The PDK used here is IHP SG13G2 with a modified .lib file: the timing, capacitance and power values were changed, while the .lef, .gds and wire RC files are unchanged. All results below are for the modified .lib, and differ from what the original PDK gives.

## src/rtl/alu_arbiter_if.sv

```systemverilog
// alu_arbiter_if: request/response bus between the two ALU requesters and the
// arbiter. Each 2-bit handshake vector carries one bit per requester. Operand
// buses are packed with requester i's operand in slice i. The result bus
// (resp_sum/resp_eq) is shared and is only meaningful where resp_valid is set.
//
//   master : requester side (drives requests, consumes results)
//   slave  : arbiter side
interface alu_arbiter_if #(
  parameter int DATA_WIDTH = 32
);
  logic [1:0]              req_valid;
  logic [1:0]              req_ready;
  logic [2*DATA_WIDTH-1:0] req_op1;
  logic [2*DATA_WIDTH-1:0] req_op2;
  logic [1:0]              req_ctrl;
  logic [1:0]              resp_valid;
  logic [1:0]              resp_ready;
  logic [DATA_WIDTH-1:0]   resp_sum;
  logic                    resp_eq;

  modport master (
    output req_valid, req_op1, req_op2, req_ctrl, resp_ready,
    input  req_ready, resp_valid, resp_sum, resp_eq
  );

  modport slave (
    input  req_valid, req_op1, req_op2, req_ctrl, resp_ready,
    output req_ready, resp_valid, resp_sum, resp_eq
  );
endinterface

```

## src/rtl/alu_arbiter.sv

```systemverilog
// alu_arbiter: shares one single-cycle ALU (add / equality compare) between
// the execute stage (requester 0) and the auxiliary PC/branch-target path
// (requester 1). One transaction at a time: accept, drive the ALU from
// registered operands for one cycle, then hold a registered result until the
// owning requester consumes it.
//
// Ports:
//   clk      core clock, all state updates on the rising edge
//   rst      synchronous, active-high reset
//   bus      alu_arbiter_if.slave - request/response handshakes per requester
//   alu_op1  ALU operand 1 (registered)
//   alu_op2  ALU operand 2 (registered)
//   alu_ctrl ALU op select, 0 = add, 1 = compare (registered)
//   alu_sum  ALU sum result
//   alu_eq   ALU equality result
//
// Build option:
//   ALU_ARB_FIXED_PRIO_EN - when defined, requester 0 always wins contention;
//   otherwise contention is resolved round-robin against last_grant.
//
// state | meaning
// IDLE  | waiting for a request; req_ready offers the grant combinationally
// EXEC  | registered operands on the ALU; result captured at the cycle end
// RESP  | result held on resp_*; waits for resp_ready of the owner
module alu_arbiter #(
  parameter int DATA_WIDTH = 32
) (
  input  logic                  clk,
  input  logic                  rst,
  alu_arbiter_if.slave          bus,
  output logic [DATA_WIDTH-1:0] alu_op1,
  output logic [DATA_WIDTH-1:0] alu_op2,
  output logic                  alu_ctrl,
  input  logic [DATA_WIDTH-1:0] alu_sum,
  input  logic                  alu_eq
);

`ifdef ALU_ARB_FIXED_PRIO_EN
  localparam bit FIXED_PRIO = 1'b1;
`else
  localparam bit FIXED_PRIO = 1'b0;
`endif

  typedef enum logic [1:0] {
    IDLE = 2'd0,
    EXEC = 2'd1,
    RESP = 2'd2
  } state_t;

  state_t                state, state_nxt;
  logic [DATA_WIDTH-1:0] op1_q, op2_q, resp_sum_q;
  logic                  ctrl_q, owner_q, last_grant_q, resp_eq_q;
  logic [1:0]            resp_valid_q;
  logic [1:0]            req_ready_c;
  logic                  grant_id;
  logic                  accept, capture, rsp_done;

  // Grant selection: a lone requester always wins; under contention the
  // requester that did not win last time goes next (or requester 0 when
  // fixed priority is built in).
  always_comb begin
    grant_id = 1'b0;
    if (bus.req_valid == 2'b10) begin
      grant_id = 1'b1;
    end else if (bus.req_valid == 2'b11) begin
      grant_id = FIXED_PRIO ? 1'b0 : ~last_grant_q;
    end
  end

  always_ff @(posedge clk) begin
    if (rst) state <= IDLE;
    else     state <= state_nxt;
  end

  always_comb begin
    state_nxt   = state;
    req_ready_c = 2'b00;
    accept      = 1'b0;
    capture     = 1'b0;
    rsp_done    = 1'b0;
    case (state)
      IDLE: begin
        if (|bus.req_valid) begin
          req_ready_c = grant_id ? 2'b10 : 2'b01;
          accept      = 1'b1;
          state_nxt   = EXEC;
        end
      end
      EXEC: begin
        capture   = 1'b1;
        state_nxt = RESP;
      end
      RESP: begin
        // Only the owner's resp_ready matters; the other bit is ignored.
        if (bus.resp_ready[owner_q]) begin
          rsp_done  = 1'b1;
          state_nxt = IDLE;
        end
      end
      default: state_nxt = IDLE;
    endcase
    // No handshake may complete while reset is held.
    if (rst) begin
      req_ready_c = 2'b00;
      accept      = 1'b0;
      capture     = 1'b0;
      rsp_done    = 1'b0;
    end
  end

  always_ff @(posedge clk) begin
    if (rst) begin
      op1_q        <= '0;
      op2_q        <= '0;
      ctrl_q       <= 1'b0;
      owner_q      <= 1'b0;
      last_grant_q <= 1'b1;
      resp_valid_q <= 2'b00;
      resp_sum_q   <= '0;
      resp_eq_q    <= 1'b0;
    end else begin
      if (accept) begin
        op1_q        <= grant_id ? bus.req_op1[2*DATA_WIDTH-1:DATA_WIDTH]
                                 : bus.req_op1[DATA_WIDTH-1:0];
        op2_q        <= grant_id ? bus.req_op2[2*DATA_WIDTH-1:DATA_WIDTH]
                                 : bus.req_op2[DATA_WIDTH-1:0];
        ctrl_q       <= bus.req_ctrl[grant_id];
        owner_q      <= grant_id;
        last_grant_q <= grant_id;
      end
      if (capture) begin
        resp_valid_q[owner_q] <= 1'b1;
        // On compare the ALU leaves SUM undriven, so it is never forwarded.
        if (ctrl_q) begin
          resp_sum_q <= '0;
          resp_eq_q  <= alu_eq;
        end else begin
          resp_sum_q <= alu_sum;
          resp_eq_q  <= 1'b0;
        end
      end
      if (rsp_done) begin
        resp_valid_q <= 2'b00;
      end
    end
  end

  assign alu_op1        = op1_q;
  assign alu_op2        = op2_q;
  assign alu_ctrl       = ctrl_q;
  assign bus.req_ready  = req_ready_c;
  assign bus.resp_valid = resp_valid_q;
  assign bus.resp_sum   = resp_sum_q;
  assign bus.resp_eq    = resp_eq_q;

endmodule

```

## src/flat_wrapper.sv

```systemverilog
// flat-port wrapper written by rule: the top's interface ports become plain ports
module alu_arbiter_flat 
#(
  parameter int DATA_WIDTH = 32
)
  (clk, rst, alu_op1, alu_op2, alu_ctrl, alu_sum, alu_eq, bus_req_valid, bus_req_op1, bus_req_op2, bus_req_ctrl, bus_resp_ready, bus_req_ready, bus_resp_valid, bus_resp_sum, bus_resp_eq);
  alu_arbiter_if #(.DATA_WIDTH(DATA_WIDTH)) bus_i ();
  input  logic clk;
  input  logic rst;
  output logic [DATA_WIDTH-1:0] alu_op1;
  output logic [DATA_WIDTH-1:0] alu_op2;
  output logic alu_ctrl;
  input  logic [DATA_WIDTH-1:0] alu_sum;
  input  logic alu_eq;
  input wire logic [$bits(bus_i.req_valid)-1:0] bus_req_valid;
  input wire logic [$bits(bus_i.req_op1)-1:0] bus_req_op1;
  input wire logic [$bits(bus_i.req_op2)-1:0] bus_req_op2;
  input wire logic [$bits(bus_i.req_ctrl)-1:0] bus_req_ctrl;
  input wire logic [$bits(bus_i.resp_ready)-1:0] bus_resp_ready;
  output wire logic [$bits(bus_i.req_ready)-1:0] bus_req_ready;
  output wire logic [$bits(bus_i.resp_valid)-1:0] bus_resp_valid;
  output wire logic [$bits(bus_i.resp_sum)-1:0] bus_resp_sum;
  output wire logic [$bits(bus_i.resp_eq)-1:0] bus_resp_eq;
  assign bus_i.req_valid = bus_req_valid;
  assign bus_i.req_op1 = bus_req_op1;
  assign bus_i.req_op2 = bus_req_op2;
  assign bus_i.req_ctrl = bus_req_ctrl;
  assign bus_i.resp_ready = bus_resp_ready;
  assign bus_req_ready = bus_i.req_ready;
  assign bus_resp_valid = bus_i.resp_valid;
  assign bus_resp_sum = bus_i.resp_sum;
  assign bus_resp_eq = bus_i.resp_eq;
  alu_arbiter #(.DATA_WIDTH(DATA_WIDTH)) u_core (.clk(clk), .rst(rst), .bus(bus_i), .alu_op1(alu_op1), .alu_op2(alu_op2), .alu_ctrl(alu_ctrl), .alu_sum(alu_sum), .alu_eq(alu_eq));
endmodule
```

## config.mk

```make
export PLATFORM = ihp-sg13g2
export DESIGN_NAME = alu_arbiter_flat
export DESIGN_NICKNAME = d
export VERILOG_FILES = /design/src/rtl/alu_arbiter_if.sv /design/src/rtl/alu_arbiter.sv /design/src/flat_wrapper.sv
export SDC_FILE = /design/constraint.sdc
export NUM_CORES = 1
export LEC_CHECK = 0
export BUFFER_PORTS_ARGS = -buffer_cell sg13g2_buf_2
export CAP_MARGIN = 30
export CORE_ASPECT_RATIO = 0.9
export CORE_MARGIN = 20
export CORE_UTILIZATION = 52
export DETAILED_ROUTE_END_ITERATION = 7
export GPL_ROUTABILITY_DRIVEN = 0
export HOLD_SLACK_MARGIN = 0.02
export LIB_FILES = /design/modified/sg13g2_stdcell_typ_1p20V_25C.lib
export PLACE_DENSITY = 0.91
export SYNTH_ARGS = -nofsm -noshare
export SYNTH_HDL_FRONTEND = slang
export SYNTH_SLANG_ARGS = --single-unit
```

## constraint.sdc

```tcl
create_clock -name clk -period 1.2 [get_ports clk]
set_input_delay 0.18 -clock clk [delete_from_list [all_inputs] [get_ports clk]]
set_output_delay 0.18 -clock clk [all_outputs]
set_load 0.1 [all_outputs]
```

## ihp-sg13g2_excerpts/config.mk

```make
# Excerpt of ihp-sg13g2/config.mk
# A value set with ?= is a default, which the design's own settings replace.
export DONT_USE_CELLS += \
sg13g2_lgcp_1 \
sg13g2_sighold \
sg13g2_slgcp_1 \
sg13g2_dfrbp_2
export MIN_ROUTING_LAYER    ?= Metal2
export MAX_ROUTING_LAYER    ?= Metal5
```

## ihp-sg13g2_excerpts/tech.lef

```lef
# Excerpt of ihp-sg13g2/lef/sg13g2_tech.lef
LAYER Metal2
  TYPE ROUTING ;
  DIRECTION VERTICAL ;
  PITCH 0.48 ;
  WIDTH 0.20 ;
END Metal2
LAYER Metal3
  TYPE ROUTING ;
  DIRECTION HORIZONTAL ;
  PITCH 0.42 ;
  WIDTH 0.20 ;
END Metal3
LAYER Metal4
  TYPE ROUTING ;
  DIRECTION VERTICAL ;
  PITCH 0.48 ;
  WIDTH 0.20 ;
END Metal4
LAYER Metal5
  TYPE ROUTING ;
  DIRECTION HORIZONTAL ;
  PITCH 0.42 ;
  WIDTH 0.20 ;
END Metal5
# Excerpt of ihp-sg13g2/lef/sg13g2_stdcell.lef
SITE CoreSite
  CLASS CORE ;
  SIZE 0.48 BY 3.78 ;
END CoreSite
```

## ihp-sg13g2_excerpts/setRC.tcl

```tcl
# Excerpt of ihp-sg13g2/setRC.tcl
# kohm/um and pF/um, for estimates until the routed wires are extracted.
set_layer_rc -layer Metal2 -resistance 2.53519E-03 -capacitance 1.69121E-04
set_layer_rc -layer Metal3 -resistance 1.54329E-03 -capacitance 1.82832E-04
set_layer_rc -layer Metal4 -resistance 6.31424E-04 -capacitance 1.66454E-04
set_layer_rc -layer Metal5 -resistance 6.84051E-04 -capacitance 8.57431E-05
set_wire_rc -signal -resistance 2.07259E-03 -capacitance 1.73072E-04
set_wire_rc -clock -resistance 2.48603E-03 -capacitance 1.44812E-04
```

## ihp-sg13g2_excerpts/modified/cells.lib

```liberty
/* Modified .lib (not the original IHP SG13G2 values) */
/* An excerpt, not the whole library; the values are the modified ones that the flow read. Cells:
   for some kinds of gate, the type with the most total area after synthesis of run 1. It also
   covers part of the worst setup path after synthesis of run 1. Delay tables are given for some
   arcs of that path, cut to the rows and columns near its slews and loads. Further tables are
   examples, with their first few index points only. Everything else is left out. */
/* /design/modified/sg13g2_stdcell_typ_1p20V_25C.lib (modified) */
library (sg13g2_stdcell_typ_1p20V_25C) {
  delay_model : table_lookup;
  capacitive_load_unit (1,pf);
  leakage_power_unit : "1pW";
  time_unit : "1ns";
  voltage_unit : "1V";
  nom_voltage : 1.2;
  power_lut_template (POWER_7x7ds1) {
    variable_1 : input_transition_time;
    variable_2 : total_output_net_capacitance;
  }
  lu_table_template (TIMING_DELAY_7x7ds1) {
    variable_1 : input_net_transition;
    variable_2 : total_output_net_capacitance;
  }
  power_lut_template (passive_POWER_7x1ds1) {
    variable_1 : input_transition_time;
  }
  cell (sg13g2_a21oi_1) {
    area : 9.072;
    cell_leakage_power : 120.201;
    pin (Y) {
      direction : "output";
      function : "!((A1*A2)+B1)";
      timing () {
        related_pin : "A1";
        timing_sense : negative_unate;
        timing_type : combinational;
        cell_rise (TIMING_DELAY_7x7ds1) {
          index_1 ("0.0186, 0.0966");
          index_2 ("0.001, 0.0234");
          values ( \
            "0.0581686, 0.221592", \
            "0.0900833, 0.261841" \
          );
        }
      }
      internal_power () {
        related_pin : "B1";
        rise_power (POWER_7x7ds1) {
          index_1 ("0.0186, 0.0966");
          index_2 ("0.001, 0.0234, 0.039");
          values ( \
            "0.00260164, 0.00312072, 0.00307284", \
            "0.00253268, 0.00283201, 0.00288773" \
          );
        }
      }
    }
    pin (A1) {
      direction : "input";
      capacitance : 0.00280295;
    }
    pin (A2) {
      direction : "input";
      capacitance : 0.00283603;
    }
    pin (B1) {
      direction : "input";
      capacitance : 0.00267681;
    }
  }
  cell (sg13g2_and3_1) {
    area : 12.7008;
    cell_leakage_power : 299.19;
    pin (X) {
      direction : "output";
      function : "(A*B*C)";
      timing () {
        related_pin : "A";
        timing_sense : positive_unate;
        timing_type : combinational;
        cell_rise (TIMING_DELAY_7x7ds1) {
          index_1 ("0.0186, 0.0966, 0.174");
          index_2 ("0.001, 0.0234, 0.039");
          values ( \
            "0.109678, 0.20192, 0.255555", \
            "0.148474, 0.241338, 0.295324", \
            "0.176716, 0.271452, 0.325465" \
          );
        }
      }
    }
    pin (A) {
      direction : "input";
      capacitance : 0.00210465;
    }
    pin (B) {
      direction : "input";
      capacitance : 0.00208696;
    }
    pin (C) {
      direction : "input";
      capacitance : 0.00209366;
    }
  }
  cell (sg13g2_buf_16) {
    area : 45.36;
    pin (X) {
      direction : "output";
      function : "A";
      timing () {
        related_pin : "A";
        timing_sense : positive_unate;
        timing_type : combinational;
        cell_fall (TIMING_DELAY_7x7ds1) {
          index_1 ("0.0186, 0.0966");
          index_2 ("0.001, 0.3744");
          values ( \
            "0.099103, 0.203409", \
            "0.157246, 0.263584" \
          );
        }
      }
    }
    pin (A) {
      direction : "input";
      capacitance : 0.0170499;
    }
  }
  cell (sg13g2_buf_8) {
    area : 23.5872;
    cell_leakage_power : 796.593;
    pin (X) {
      direction : "output";
      function : "A";
    }
    pin (A) {
      direction : "input";
      capacitance : 0.00856578;
    }
  }
  cell (sg13g2_dfrbpq_1) {
    area : 48.9888;
    cell_leakage_power : 765.774;
    pin (Q) {
      direction : "output";
      function : "IQ";
      timing () {
        related_pin : "CLK";
        timing_sense : non_unate;
        timing_type : rising_edge;
        cell_fall (TIMING_DELAY_7x7ds1) {
          index_1 ("0.0186, 0.0966, 0.174");
          index_2 ("0.001, 0.0234, 0.039");
          values ( \
            "0.140399, 0.190297, 0.221795", \
            "0.174624, 0.224636, 0.256259", \
            "0.197631, 0.247617, 0.279205" \
          );
        }
      }
    }
    pin (CLK) {
      direction : "input";
      capacitance : 0.00213265;
      internal_power () {
        rise_power (passive_POWER_7x1ds1) {
          index_1 ("0.0186, 0.0966, 0.174");
          values ( \
            "0.0192214, 0.0185493, 0.0185952" \
          );
        }
      }
    }
    pin (D) {
      direction : "input";
      capacitance : 0.00109311;
    }
    pin (RESET_B) {
      direction : "input";
      capacitance : 0.00391673;
    }
    ff (IQ,IQN) {
      clear : "RESET_B'";
      clocked_on : "CLK";
      next_state : "D";
    }
  }
  cell (sg13g2_inv_2) {
    area : 7.2576;
    cell_leakage_power : 231.759;
    pin (Y) {
      direction : "output";
      function : "!(A)";
      timing () {
        related_pin : "A";
        timing_sense : negative_unate;
        timing_type : combinational;
        cell_rise (TIMING_DELAY_7x7ds1) {
          index_1 ("0.0186, 0.0966, 0.174");
          index_2 ("0.001, 0.0468");
          values ( \
            "0.0164513, 0.0775579", \
            "0.0309704, 0.116579", \
            "0.0380204, 0.147297" \
          );
        }
      }
    }
    pin (A) {
      direction : "input";
      capacitance : 0.00459665;
    }
  }
  cell (sg13g2_mux2_1) {
    area : 18.144;
    cell_leakage_power : 379.362;
    pin (X) {
      direction : "output";
      function : "(!S*A0)+(S*A1)";
      timing () {
        related_pin : "A0";
        timing_sense : positive_unate;
        timing_type : combinational;
        cell_rise (TIMING_DELAY_7x7ds1) {
          index_1 ("0.0186, 0.0966, 0.174");
          index_2 ("0.001, 0.0234, 0.039");
          values ( \
            "0.0668757, 0.126655, 0.16423", \
            "0.0969375, 0.156998, 0.194655", \
            "0.117394, 0.178211, 0.215989" \
          );
        }
      }
    }
    pin (A0) {
      direction : "input";
      capacitance : 0.00244688;
    }
    pin (A1) {
      direction : "input";
      capacitance : 0.00253846;
    }
    pin (S) {
      direction : "input";
      capacitance : 0.00444427;
    }
  }
  cell (sg13g2_nand4_1) {
    area : 10.8864;
    cell_leakage_power : 126.369;
    pin (Y) {
      direction : "output";
      function : "!(A*B*C*D)";
      timing () {
        related_pin : "A";
        timing_sense : negative_unate;
        timing_type : combinational;
        cell_rise (TIMING_DELAY_7x7ds1) {
          index_1 ("0.0186, 0.0966, 0.174");
          index_2 ("0.001, 0.0234, 0.039");
          values ( \
            "0.0223486, 0.074417, 0.109871", \
            "0.0430707, 0.109878, 0.146403", \
            "0.0533587, 0.138157, 0.178755" \
          );
        }
      }
    }
    pin (A) {
      direction : "input";
      capacitance : 0.00215327;
    }
    pin (B) {
      direction : "input";
      capacitance : 0.00225775;
    }
    pin (C) {
      direction : "input";
      capacitance : 0.0022718;
    }
    pin (D) {
      direction : "input";
      capacitance : 0.00224951;
    }
  }
  cell (sg13g2_nor4_2) {
    area : 21.7728;
    cell_leakage_power : 217.493;
    pin (Y) {
      direction : "output";
      function : "!(A+B+C+D)";
      timing () {
        related_pin : "C";
        timing_sense : negative_unate;
        timing_type : combinational;
        cell_rise (TIMING_DELAY_7x7ds1) {
          index_1 ("0.0186, 0.0966, 0.174");
          index_2 ("0.078, 0.1296, 0.216");
          values ( \
            "0.479325, 0.744246, 1.18795", \
            "0.502537, 0.768408, 1.21227", \
            "0.523876, 0.789991, 1.23404" \
          );
        }
      }
      internal_power () {
        related_pin : "D";
        rise_power (POWER_7x7ds1) {
          index_1 ("0.0186, 0.0966");
          index_2 ("0.001, 0.0468, 0.078");
          values ( \
            "0.0130974, 0.0142401, 0.0142123", \
            "0.0125289, 0.0133878, 0.0135293" \
          );
        }
      }
    }
    pin (A) {
      direction : "input";
      capacitance : 0.0056437;
    }
    pin (B) {
      direction : "input";
      capacitance : 0.00560282;
    }
    pin (C) {
      direction : "input";
      capacitance : 0.00555862;
    }
    pin (D) {
      direction : "input";
      capacitance : 0.00542329;
    }
  }
  cell (sg13g2_o21ai_1) {
    area : 9.072;
    cell_leakage_power : 226.686;
    pin (Y) {
      direction : "output";
      function : "!((A1+A2)*B1)";
      timing () {
        related_pin : "A1";
        timing_sense : negative_unate;
        timing_type : combinational;
        cell_rise (TIMING_DELAY_7x7ds1) {
          index_1 ("0.0186, 0.0966, 0.174");
          index_2 ("0.001, 0.0234");
          values ( \
            "0.0888992, 0.297424", \
            "0.126813, 0.340523", \
            "0.151466, 0.377407" \
          );
        }
      }
    }
    pin (A1) {
      direction : "input";
      capacitance : 0.00279839;
    }
    pin (A2) {
      direction : "input";
      capacitance : 0.0027727;
    }
    pin (B1) {
      direction : "input";
      capacitance : 0.00266399;
    }
  }
  cell (sg13g2_or2_2) {
    area : 10.8864;
    cell_leakage_power : 300.933;
    pin (X) {
      direction : "output";
      function : "(A+B)";
      timing () {
        related_pin : "A";
        timing_sense : positive_unate;
        timing_type : combinational;
        cell_fall (TIMING_DELAY_7x7ds1) {
          index_1 ("0.0186, 0.0966, 0.174");
          index_2 ("0.001, 0.0468, 0.078");
          values ( \
            "0.100072, 0.165185, 0.196385", \
            "0.125517, 0.191063, 0.222544", \
            "0.145176, 0.211618, 0.243219" \
          );
        }
      }
    }
    pin (A) {
      direction : "input";
      capacitance : 0.00233329;
    }
    pin (B) {
      direction : "input";
      capacitance : 0.00216945;
    }
  }
  cell (sg13g2_tiehi) {
    area : 7.2576;
    cell_leakage_power : 81.2925;
    pin (L_HI) {
      direction : "output";
      function : "1";
    }
  }
}
```

# results with the modified .lib
Cells and area after synthesis of run 1, for the excerpt's cell types
{ "synth_cell_usage": {"columns": ["lib_cell", "n", "area_um2"], "rows": [
  ["dfrbpq_1", 104, 5094.8],
  ["nor4_2", 97, 2112.0],
  ["a21oi_1", 84, 762.0],
  ["buf_8", 25, 589.7],
  ["buf_16", 12, 544.3],
  ["nand4_1", 33, 359.3],
  ["o21ai_1", 35, 317.5],
  ["inv_2", 3, 21.8],
  ["mux2_1", 1, 18.1],
  ["and3_1", 1, 12.7],
  ["or2_2", 1, 10.9],
  ["tiehi", 1, 7.3],
  ["other types (16)", 189, 2081.1],
  ["total", 586, 11931.5]
]} }

Cell delays on the worst setup path before layout of run 1
Ideal clock, no wire load.
{ "synth_launch": {"path_kind": "reg2out", "launch_clk_at_ns": 0.0000} }
{ "synth_arcs": {"columns": ["lib_cell", "arc", "edge_in_out", "input_slew_ns", "load_pF", "cell_delay_ns"], "rows": [
  ["dfrbpq_1", "CLK to Q", "rise to fall", 0.0000, 0.0147, 0.1628],
  ["or2_2", "A to X", "fall to fall", 0.0490, 0.0168, 0.1324],
  ["buf_16", "A to X", "fall to fall", 0.0446, 0.0348, 0.1280],
  ["buf_16", "A to X", "fall to fall", 0.0366, 0.1119, 0.1437],
  ["buf_16", "A to X", "fall to fall", 0.0583, 0.0524, 0.1432],
  ["nor4_2", "C to Y", "fall to rise", 0.0424, 0.1000, 0.5995]
]} }
{ "synth_capture": {"arrival_ns": 1.3095, "required_time_ns": 1.0200, "path_slack_ns": -0.2895} }

# results with the modified .lib
==> impl_metrics.tcl, run 1 <==
set metrics [dict create \
    finalInstanceArea_um2 20460 \
    cap_violations 0 \
    start_util 0.5353 \
    start_kind "flip-flop" \
    synth_top_area_frac 0.4270 \
    avgViaCountPerCell 7.541 \
    synthCells 586 \
    place_ws_ns -0.08112 \
    path_cells "or2_2 > buf_1 > nor4_2 > buf_16" \
    r2r_end "u_core.alu_ctrl" \
    dpl.hpwl_um 26980 \
    area.growth.synth_to_final_pct 71.49 \
    worst_path_max_delay_cell "buf_16" \
    crit-reg2reg-launch "u_core.state[1]" \
    clock_sinks 104 \
    cp_num_buf_inv 2 \
    grt_pass1_vias 8334 \
    powerDensity_nw_per_um2 836.9 \
    p_leak_nw 502.3 \
    placed_cell_area_um2 15320 \
    yosysTopAreaCell "dfrbpq_1" \
    rsz0062_at_grt "yes" \
    violations "max-fanout violations, negative setup slack" \
    nFillCells 407 \
    coreArea_um2 22290 \
    drive_gt1_frac 0.4375 \
    synth_comb_area_leader "simple AND/OR/NAND/NOR gates" \
    cts_tree "built" \
    critical_path.max_stage_delay_ns 0.22 \
    synth-seq-area-share 0.4270 \
    portBuffers 270 \
    drtIter0Drc 1231 \
    cts_buffer_depth 2 \
    drv_fanout 1 \
    antenna_found_initial 0 \
    cts_buffers 17 \
    grt_max_degree 17 \
    status "complete, but fails checks" \
    fin_crit_ns 1.558 \
    peakVddDrop_uv 19720 \
    yosys.area_share.simple 0.3104 \
    nWellTaps 0 \
    synth_common_cells "dfrbpq_1, nor4_1, nor4_2" \
    clock_latency_ns 0.51 \
    finalSetupViolCount 104 \
    worstPathArrival_ns 1.38 \
    hold_path_end "u_core.alu_op1[15]" \
    synth_compound_area_frac 0.1147 \
    final_nets 1388 \
    antenna_left 0 \
    slew_viol_final 0 \
    num_vias 9291 \
    wire_per_inst_um 46.86 \
    insertedDiodeCount 0 \
    ys_warn_count 1 \
    die_w_um 199.7 \
    holdCritStartpoint "bus_req_op1[15]" \
    root_buffer "buf_8" \
    die_h_um 183.7 \
    period_share 1.299 \
    max_freq_mhz 641.8 \
    synth_area_leaders "dfrbpq_1, nor4_2, nor4_1" \
    die_area_um2 36680 \
    reg2regPathDepth 6 \
    finClkSkew_ns 0.01486 \
    finalHoldViolations 0 \
    firstDrtPassIters 6 \
    tightestPinTransition_ns 0.3882 \
    critPathKind "flip-flop to primary output" \
    avgSynthCellArea_um2 20.36 \
    r2r_slack_ns -0.33 \
    path_max_fanout 3 \
    synth_xor_area_frac 0 \
    crit_path_end_kind "primary output" \
    required_ns 1.02 \
    synth_mux_area_frac 0.001521 \
    wl_um 57740 \
    grt_usage 0.1819 \
    synthFlopType "dfrbpq_1" \
    relSlewSlack 0.8452 \
    overflow 0 \
    syn_area_um2 11930 \
    htreeDepth 4 \
    synth_most_common_cell "dfrbpq_1" \
    hold_class "primary input to flip-flop" \
    synth.distinct_cells 28 \
    synth_seq_cells 104 \
    hold_slack_ns 0.04461 \
    holdPathStages 3 \
    grt_pass1_wl_um 72390 \
    crit_family "buffers and inverters" \
    worst_slack_ns -0.3582 \
    cts.reportedPaths.clkPinSlew_ns 0.06 \
    rows 37 \
    drcViolationCount 0 \
    io_pins 271 \
]
[logic make-up after synthesis]
kind of cell	Yosys count
flip-flops	104
AND/OR/NAND/NOR	244
buffers and inverters	97
AO/OA/AOI/OAI	139
multiplexers	1
other	1
[flip-flops by register name, indices dropped and copies added, names as in the netlist]
signal	cells
u_core.owner_q	1
u_core.bus.resp_eq	1
u_core.state	2
u_core.bus.resp_valid	2
u_core.bus.resp_sum	32
u_core.alu_op2	32
u_core.alu_op1	32
u_core.alu_ctrl	1
u_core.last_grant_q	1
[timing repair]
item / in CTS / in global routing
hold endpoints to repair: 99 / 0
pin swaps: 3 / 7
resized for setup: 134 / 93
hold buffers: 163 / 0
setup buffers: 5 / 10
endpoints found under the setup margin: 119 / 140
[final cells by class]
cell class,instances,area (um^2),share of cell area
clock buffer,32,858.2,0.04194
inverter,6,38.10,0.001862
multi-input combinational,384,5236,0.2559
sequential,104,5102,0.2494
tie,104,754.8,0.03689
timing repair buffer,602,8471,0.4140
[where the power goes]
part	total, mW	switching (mW)	internal, mW
clock	3.71	1.16	2.55
sequential	9.00	0.196	8.80
combinational	4.41	2.42	2.00
[tightest hold or removal path, delay by kind of cell]
kind | cells | cell delay [ns]
buffers and inverters | 1 | 0.10
AND/OR/NAND/NOR | 2 | 0.19
[cell usage in the layout (no fill, tap or decap), types with 2 or more instances in the layout]
cell           instances
buf_2                199
dlygate4sd3_1        163
nor4_2               106
tiehi                104
dfrbpq_1             100
nor4_1                91
buf_8                 91
buf_4                 83
a21oi_1               77
buf_1                 77
o21ai_1               35
nand4_1               33
a21oi_2               26
buf_16                21
dfrbpq_2               4
inv_2                  3
inv_1                  3
nor2b_2                2
nand3b_1               2
[layer usage]
layer,routed length (um),vias to the layer above,global-route usage
Metal1,-,3577,-
Metal2,25300,4404,0.4827
Metal3,19840,1216,0.2172
Metal4,11740,94,0.06236
Metal5,856,-,0.002880
[stage by stage]
step                      cells  TNS (ns)    util  power [mW]
after floorplan             689   -0.5414       -       11.49
after global placement     1021   -0.3057  0.6871       12.10
after detailed placement   1022   -0.7410  0.6874       12.17
after CTS                  1222    -11.10  0.8799       16.30
after global routing       1232    -23.10  0.9180       17.33
final                      1232    -19.75  0.9180       17.12
[worst max-delay path by stage]
stage / slack, ns / start / depth (start not counted) / to
global placement: -0.04 / bus_req_valid[1] / 6 / u_core.alu_op1[1]
floorplan: -0.28 / u_core.state[1] / 5 / bus_req_ready[0]
global route: -0.43 / u_core.state[0] / 4 / bus_req_ready[0]
CTS: -0.38 / u_core.state[0] / 4 / bus_req_ready[0]
detailed placement: -0.08 / bus_req_valid[1] / 6 / u_core.alu_op1[31]
finish: -0.36 / u_core.state[1] / 4 / bus_req_ready[0]
Power figures use the tool's default switching activity.
==> run 2: changes to the inputs <==
--- a/config.mk
+++ b/config.mk
@@ -15,6 +15,7 @@
 export HOLD_SLACK_MARGIN = 0.02
 export LIB_FILES = /design/modified/sg13g2_stdcell_typ_1p20V_25C.lib
 export PLACE_DENSITY = 0.91
+export SETUP_SLACK_MARGIN = 0.5
 export SYNTH_ARGS = -nofsm -noshare
 export SYNTH_HDL_FRONTEND = slang
 export SYNTH_SLANG_ARGS = --single-unit
# results with the modified .lib
==> run 2 against run 1 <==
Net effect:
- the run now fails in clock tree synthesis (4_1_cts)
- synthesized cell count stayed put
- synthesized area stayed put
==> impl_metrics.tcl, run 2 <==
set metrics [dict create \
    hold_buffers 111 \
    portBuffers 270 \
    synthCells 586 \
    synth.distinct_cells 28 \
    synth_most_common_cell "dfrbpq_1" \
    htreeDepth 4 \
    root_buffer "buf_8" \
    dpl.hpwl_um 27140 \
    synthFlopType "dfrbpq_1" \
    ys_warn_count 1 \
    clock_sinks 104 \
    place_ws_ns -0.4244 \
    die_h_um 183.7 \
    synth_top_area_frac 0.4270 \
    avgSynthCellArea_um2 20.36 \
    synth_common_cells "dfrbpq_1, nor4_1, nor4_2" \
    die_w_um 199.7 \
    cts.repair.resized 417 \
    io_pins 271 \
    start_util 0.5353 \
    lastStage "clock tree synthesis (4_1_cts)" \
    yosysTopAreaCell "dfrbpq_1" \
    rows 37 \
    cts_buffers 17 \
    syn_area_um2 11930 \
    synth-seq-area-share 0.4270 \
    post-cts-setup-buffer-count 77 \
    cts_buffer_depth 2 \
    synth_area_leaders "dfrbpq_1, nor4_2, nor4_1" \
    synth_seq_cells 104 \
    status "stopped before the end" \
    error_line "[ERROR DPL-0038] Utilization greater than 100%, impossible to legalize" \
]
==> run 2: cell counts after synthesis <==
No cell type changed its count.
==> run 2: cells by family after synthesis <==
family          share of synthesized area
compound gates                     0.1147
mux                              0.001521
buf+inv                            0.1458
other cells                     0.0006083
flops                              0.4270
simple gates                       0.3104
==> run 2: per-stage QoR <==
stage | instance area, um^2 | hold WS (ns) | util | cells
after global placement | 15370 | 0.2718 | 0.6897 | 1035
after detailed placement | 15380 | 0.2768 | 0.6900 | 1036
after floorplan | 12960 | 0.2640 | - | 689
==> run 3: changes to the inputs <==
--- a/config.mk
+++ b/config.mk
@@ -7,15 +7,12 @@
 export LEC_CHECK = 0
 export BUFFER_PORTS_ARGS = -buffer_cell sg13g2_buf_2
 export CAP_MARGIN = 30
-export CORE_ASPECT_RATIO = 0.9
 export CORE_MARGIN = 20
-export CORE_UTILIZATION = 52
+export CORE_UTILIZATION = 40
 export DETAILED_ROUTE_END_ITERATION = 7
 export GPL_ROUTABILITY_DRIVEN = 0
-export HOLD_SLACK_MARGIN = 0.02
 export LIB_FILES = /design/modified/sg13g2_stdcell_typ_1p20V_25C.lib
-export PLACE_DENSITY = 0.91
-export SETUP_SLACK_MARGIN = 0.5
+export PLACE_DENSITY_LB_ADDON = 0.15
 export SYNTH_ARGS = -nofsm -noshare
 export SYNTH_HDL_FRONTEND = slang
 export SYNTH_SLANG_ARGS = --single-unit
# results with the modified .lib
==> run 3 against run 2 <==
Net effect:
- the flow now finishes, with violations (max-fanout violations, negative setup slack)
==> impl_metrics.tcl, run 3 (synthesis results as in run 1) <==
set metrics [dict create \
    crit_path_end_kind "primary output" \
    avgViaCountPerCell 5.973 \
    status "complete, but fails checks" \
    wl_metal4_um 1845 \
    power.switching_fraction 0.1991 \
    coreArea_um2 28660 \
    period_share 1.314 \
    peakVddDrop_uv 13920 \
    die_h_um 212.7 \
    p_total_mw 17.02 \
    max_freq_mhz 634.4 \
    antenna_found_initial 0 \
    slew_viol_final 0 \
    place_ws_ns -0.2288 \
    layout_commonest_cell "buf_2" \
    final_cell_mix "buf_2, dlygate4sd3_1, buf_8" \
    portBuffers 270 \
    cts_buffers 17 \
    grt_max_degree 17 \
    grt_pass1_wl_um 57120 \
    wire_per_inst_um 32.43 \
    start_kind "flip-flop" \
    num_vias 7478 \
    internal_power_mw 13.63 \
    combinationalPowerShare 0.262 \
    area.growth.synth_to_final_pct 78.80 \
    insertedDiodeCount 0 \
    dpl.hpwl_um 26750 \
    rows 44 \
    powerDensity_nw_per_um2 797.9 \
    tightestPinTransition_ns 0.2748 \
    cap_violations 0 \
    root_buffer "buf_8" \
    nWellTaps 0 \
    firstDrtPassIters 4 \
    finalHoldViolations 0 \
    required_ns 1.02 \
    drcViolationCount 0 \
    violations "max-fanout violations, negative setup slack" \
    instances_no_fill 1252 \
    fin_crit_ns 1.576 \
    dp.cells 1033 \
    grt_pass1_vias 7673 \
    wl_um 40610 \
    path_max_fanout 4 \
    drive_gt1_frac 0.4513 \
    cts_buffer_depth 2 \
    clock_sinks 104 \
    worst_slack_ns -0.3762 \
    start_util 0.4163 \
    hold_class "primary input to flip-flop" \
    overflow 0 \
    finClkSkew_ns 0.005802 \
    p_leak_nw 941.6 \
    cts.reportedPaths.clkPinSlew_ns 0.05 \
    worstPathArrival_ns 1.40 \
    clock_latency_ns 0.51 \
    drv_fanout 1 \
    power_frac_seq 0.528 \
    cts_tree "built" \
    clock_power_share 0.210 \
    finalSetupViolCount 106 \
    critPathKind "flip-flop to primary output" \
    grt_usage 0.1123 \
    drtIter0Drc 494 \
    wl_metal3_um 16490 \
    p_sw_mw 3.389 \
    wirelength_metal2_um 22270 \
    antenna_left 0 \
    rsz0062_at_grt "yes" \
    die_area_um2 45250 \
    relSlewSlack 0.8904 \
    final_nets 1408 \
    final_util 0.7444 \
    die_w_um 212.7 \
    io_pins 271 \
    htreeDepth 4 \
]
[run 3: metal layers]
metal | up-vias | part of all wire | global-route usage
Metal1 | 3613 | - | -
Metal2 | 3596 | 0.55 | 0.2955
Metal3 | 269 | 0.41 | 0.1650
Metal4 | 0 | 0.045 | 0.004340
Metal5 | - | 0 | 0
[run 3: area by class of cell]
type / count / area [um^2]
tie: 104 / 754.8
fill: 1106 / 7327
multi-input combinational: 384 / 5302
sequential: 104 / 5102
timing repair buffer: 622 / 9279
inverter: 6 / 38.10
clock buffer: 32 / 858.2
[run 3: power groups by stage]
stage	clock (mW)	combinational [mW]	sequential, mW
final	3.58	4.45	8.99
after global routing	3.77	4.64	9.00
after CTS	3.62	3.94	8.94
after detailed placement	0	3.16	9.05
after global placement	0	3.15	9.05
after floorplan	0	1.43	10.1
[run 3: worst paths after layout]
check | from | endpoint | depth (start not counted) | slack [ns]
setup / recovery | u_core.state[1] | bus_req_ready[0] | 4 | -0.38
hold / removal | bus_req_valid[1] | u_core.alu_op1[26] | 4 | 0.13
setup reg to reg | u_core.state[0] | u_core.alu_op1[31] | 8 | -0.33
hold reg to reg | u_core.bus.resp_valid[1] | u_core.bus.resp_valid[1] | 2 | 0.29
[run 3: worst max-delay path, stage by stage (launching register included)]
cell and delay (ns):
dfrbpq_2 0.18, or2_2 0.15, buf_8 0.15, nor4_2 0.17
buf_16 0.23
[run 3: stage by stage]
stage,instance area (um^2),TNS [ns],hold slack [ns]
floorplan,12680,-0.5414,0.2641
global placement,15490,-2.098,0.2662
detailed placement,15500,-4.313,0.2676
CTS,20130,-9.813,0.1192
global route,21330,-32.17,0.1325
finish,21330,-23.28,0.1306
[run 3: timing repair]
item,CTS,global route
hold buffers,166,0
endpoints found under the hold margin,100,0
pin swaps,3,11
setup buffers,14,9
resized for setup,161,136
setup endpoints to repair,127,170
==> run 4: changes to the inputs <==
--- a/config.mk
+++ b/config.mk
@@ -12,7 +12,7 @@
 export DETAILED_ROUTE_END_ITERATION = 7
 export GPL_ROUTABILITY_DRIVEN = 0
 export LIB_FILES = /design/modified/sg13g2_stdcell_typ_1p20V_25C.lib
-export PLACE_DENSITY_LB_ADDON = 0.15
+export PLACE_DENSITY = 0.7
 export SYNTH_ARGS = -nofsm -noshare
 export SYNTH_HDL_FRONTEND = slang
 export SYNTH_SLANG_ARGS = --single-unit
# results with the modified .lib
==> run 4 against run 3 <==
Net effect:
- the run still ends with max-fanout violations, negative setup slack unresolved
- utilization is 2.8 points lower
- cell area is 3.8% lower
- sequential share of layout area is 0.93 points higher
- critical path depth stayed put
- combinational power is 5.4% lower
- clock power is 1% lower
- sequential power hardly changed
- sequential cell count stayed put
- highest routed layer is now Metal5
- clock skew hardly changed
- critical path type unchanged
- setup slack better by 0.011 ns
- wire length is 8.6% higher
- via count is 6.1% higher
==> impl_metrics.tcl, run 4 (synthesis results as in run 1) <==
set metrics [dict create \
    status "complete, but fails checks" \
    violations "max-fanout violations, negative setup slack" \
    layout_commonest_cell "buf_2" \
    wire_per_inst_um 35.84 \
    powerDensity_nw_per_um2 815.4 \
    final_cell_mix "buf_2, dlygate4sd3_1, buf_8, tiehi" \
    insertedDiodeCount 0 \
    area.growth.synth_to_final_pct 72.10 \
    wl_metal4_um 4459 \
    io_pins 271 \
    wl_um 44090 \
    finalInstanceArea_um2 20530 \
    fin_crit_ns 1.565 \
    grt_usage 0.1193 \
    cts.reportedPaths.clkPinSlew_ns 0.05 \
    grt_pass1_wl_um 59980 \
    clock_sinks 104 \
    htreeDepth 4 \
    firstDrtPassIters 5 \
    hold_class "primary input to flip-flop" \
    cts_buffers 17 \
    placed_cell_area_um2 15610 \
    finClkSkew_ns 0.005341 \
    num_vias 7936 \
    required_ns 1.02 \
    final_nets 1387 \
    finalHoldViolations 0 \
    wl_metal3_um 17200 \
    relSlewSlack 0.8395 \
    setup_tns_ns -14.07 \
    drtIter0Drc 703 \
    hold_slack_ns 0.07036 \
    drcViolationCount 0 \
    path_max_fanout 3 \
    coreArea_um2 28660 \
    root_buffer "buf_8" \
    drv_fanout 1 \
    grt_pass1_vias 7748 \
    max_freq_mhz 639.0 \
    p_leak_nw 1003 \
    die_h_um 212.7 \
    overflow 0 \
    worstPathArrival_ns 1.38 \
    avgViaCountPerCell 6.452 \
    cap_violations 0 \
    wirelength_metal2_um 22400 \
    grt_max_degree 17 \
    start_kind "flip-flop" \
    top_layer_used "Metal5" \
    antenna_found_initial 0 \
    dpl.hpwl_um 26820 \
    p_total_mw 16.74 \
    cts_buffer_depth 2 \
    slew_viol_final 0 \
    die_w_um 212.7 \
    die_area_um2 45250 \
    critPathKind "flip-flop to primary output" \
    finalSetupViolCount 83 \
    drive_gt1_frac 0.4179 \
    antenna_left 0 \
    period_share 1.304 \
    rsz0062_at_grt "yes" \
    rows 44 \
    crit_path_end_kind "primary output" \
    nWellTaps 0 \
    peakVddDrop_uv 9840 \
    worst_slack_ns -0.3648 \
    clock_latency_ns 0.50 \
    cts_tree "built" \
    tightestPinTransition_ns 0.4025 \
    final_util 0.7164 \
    portBuffers 270 \
    start_util 0.4163 \
]
[run 4: changes by cell type in the layout (fill, tap and decap cells not counted)]
cell	delta
buf_8	-28
a21oi_1	+25
a21oi_2	-25
buf_4	+14
nor4_1	+6
nor4_2	-6
buf_2	-4
buf_1	-2
buf_16	-2
[run 4: metrics by stage]
step	cells	setup slack, ns
5_1_grt	1230	-0.4372
4_1_cts	1228	-0.4128
6_report	1230	-0.3648
2_1_floorplan	689	-0.2821
3_5_place_dp	1025	-0.05118
3_3_place_gp	1025	-0.03263
[run 4: metal layers]
layer / up-vias / track usage
Metal1: 3565 / -
Metal2: 3803 / 0.3163
Metal3: 563 / 0.1639
Metal4: 5 / 0.01697
Metal5: - / 0
[run 4: timing repair]
item | CTS | global route
endpoints found under the setup margin | 102 | 165
pin swaps | 4 | 2
setup buffers | 6 | 2
hold buffers | 166 | 0
hold endpoints to repair | 99 | 0
gates resized for setup | 118 | 79
[run 4: power by group]
part           internal, mW  total (mW)  switching [mW]
sequential             8.81        9.00           0.190
combinational          2.02        4.21            2.19
clock                  2.54        3.54            1.00
total                  13.4        16.7            3.38
[run 4: worst paths after layout]
check,start,to,slack [ns],cells past startpoint
hold / removal,bus_req_valid[1],u_core.owner_q,0.07,4
setup / recovery,u_core.state[0],bus_req_ready[0],-0.36,4
setup reg to reg,u_core.state[1],u_core.alu_op2[25],-0.35,6
hold reg to reg,u_core.bus.resp_valid[1],u_core.bus.resp_valid[1],0.28,2
[run 4: layout make-up]
cell class,count,area [um^2]
tie,104,754.8
sequential,104,5102
inverter,6,38.10
multi-input combinational,384,5100
fill,1098,8127
clock buffer,31,851.0
timing repair buffer,601,8687
[run 4: worst max-delay path: stages (launching register included)]
cell	delay, ns
dfrbpq_2	0.18
or2_2	0.12
buf_8	0.13
nor4_2	0.22
buf_16	0.24
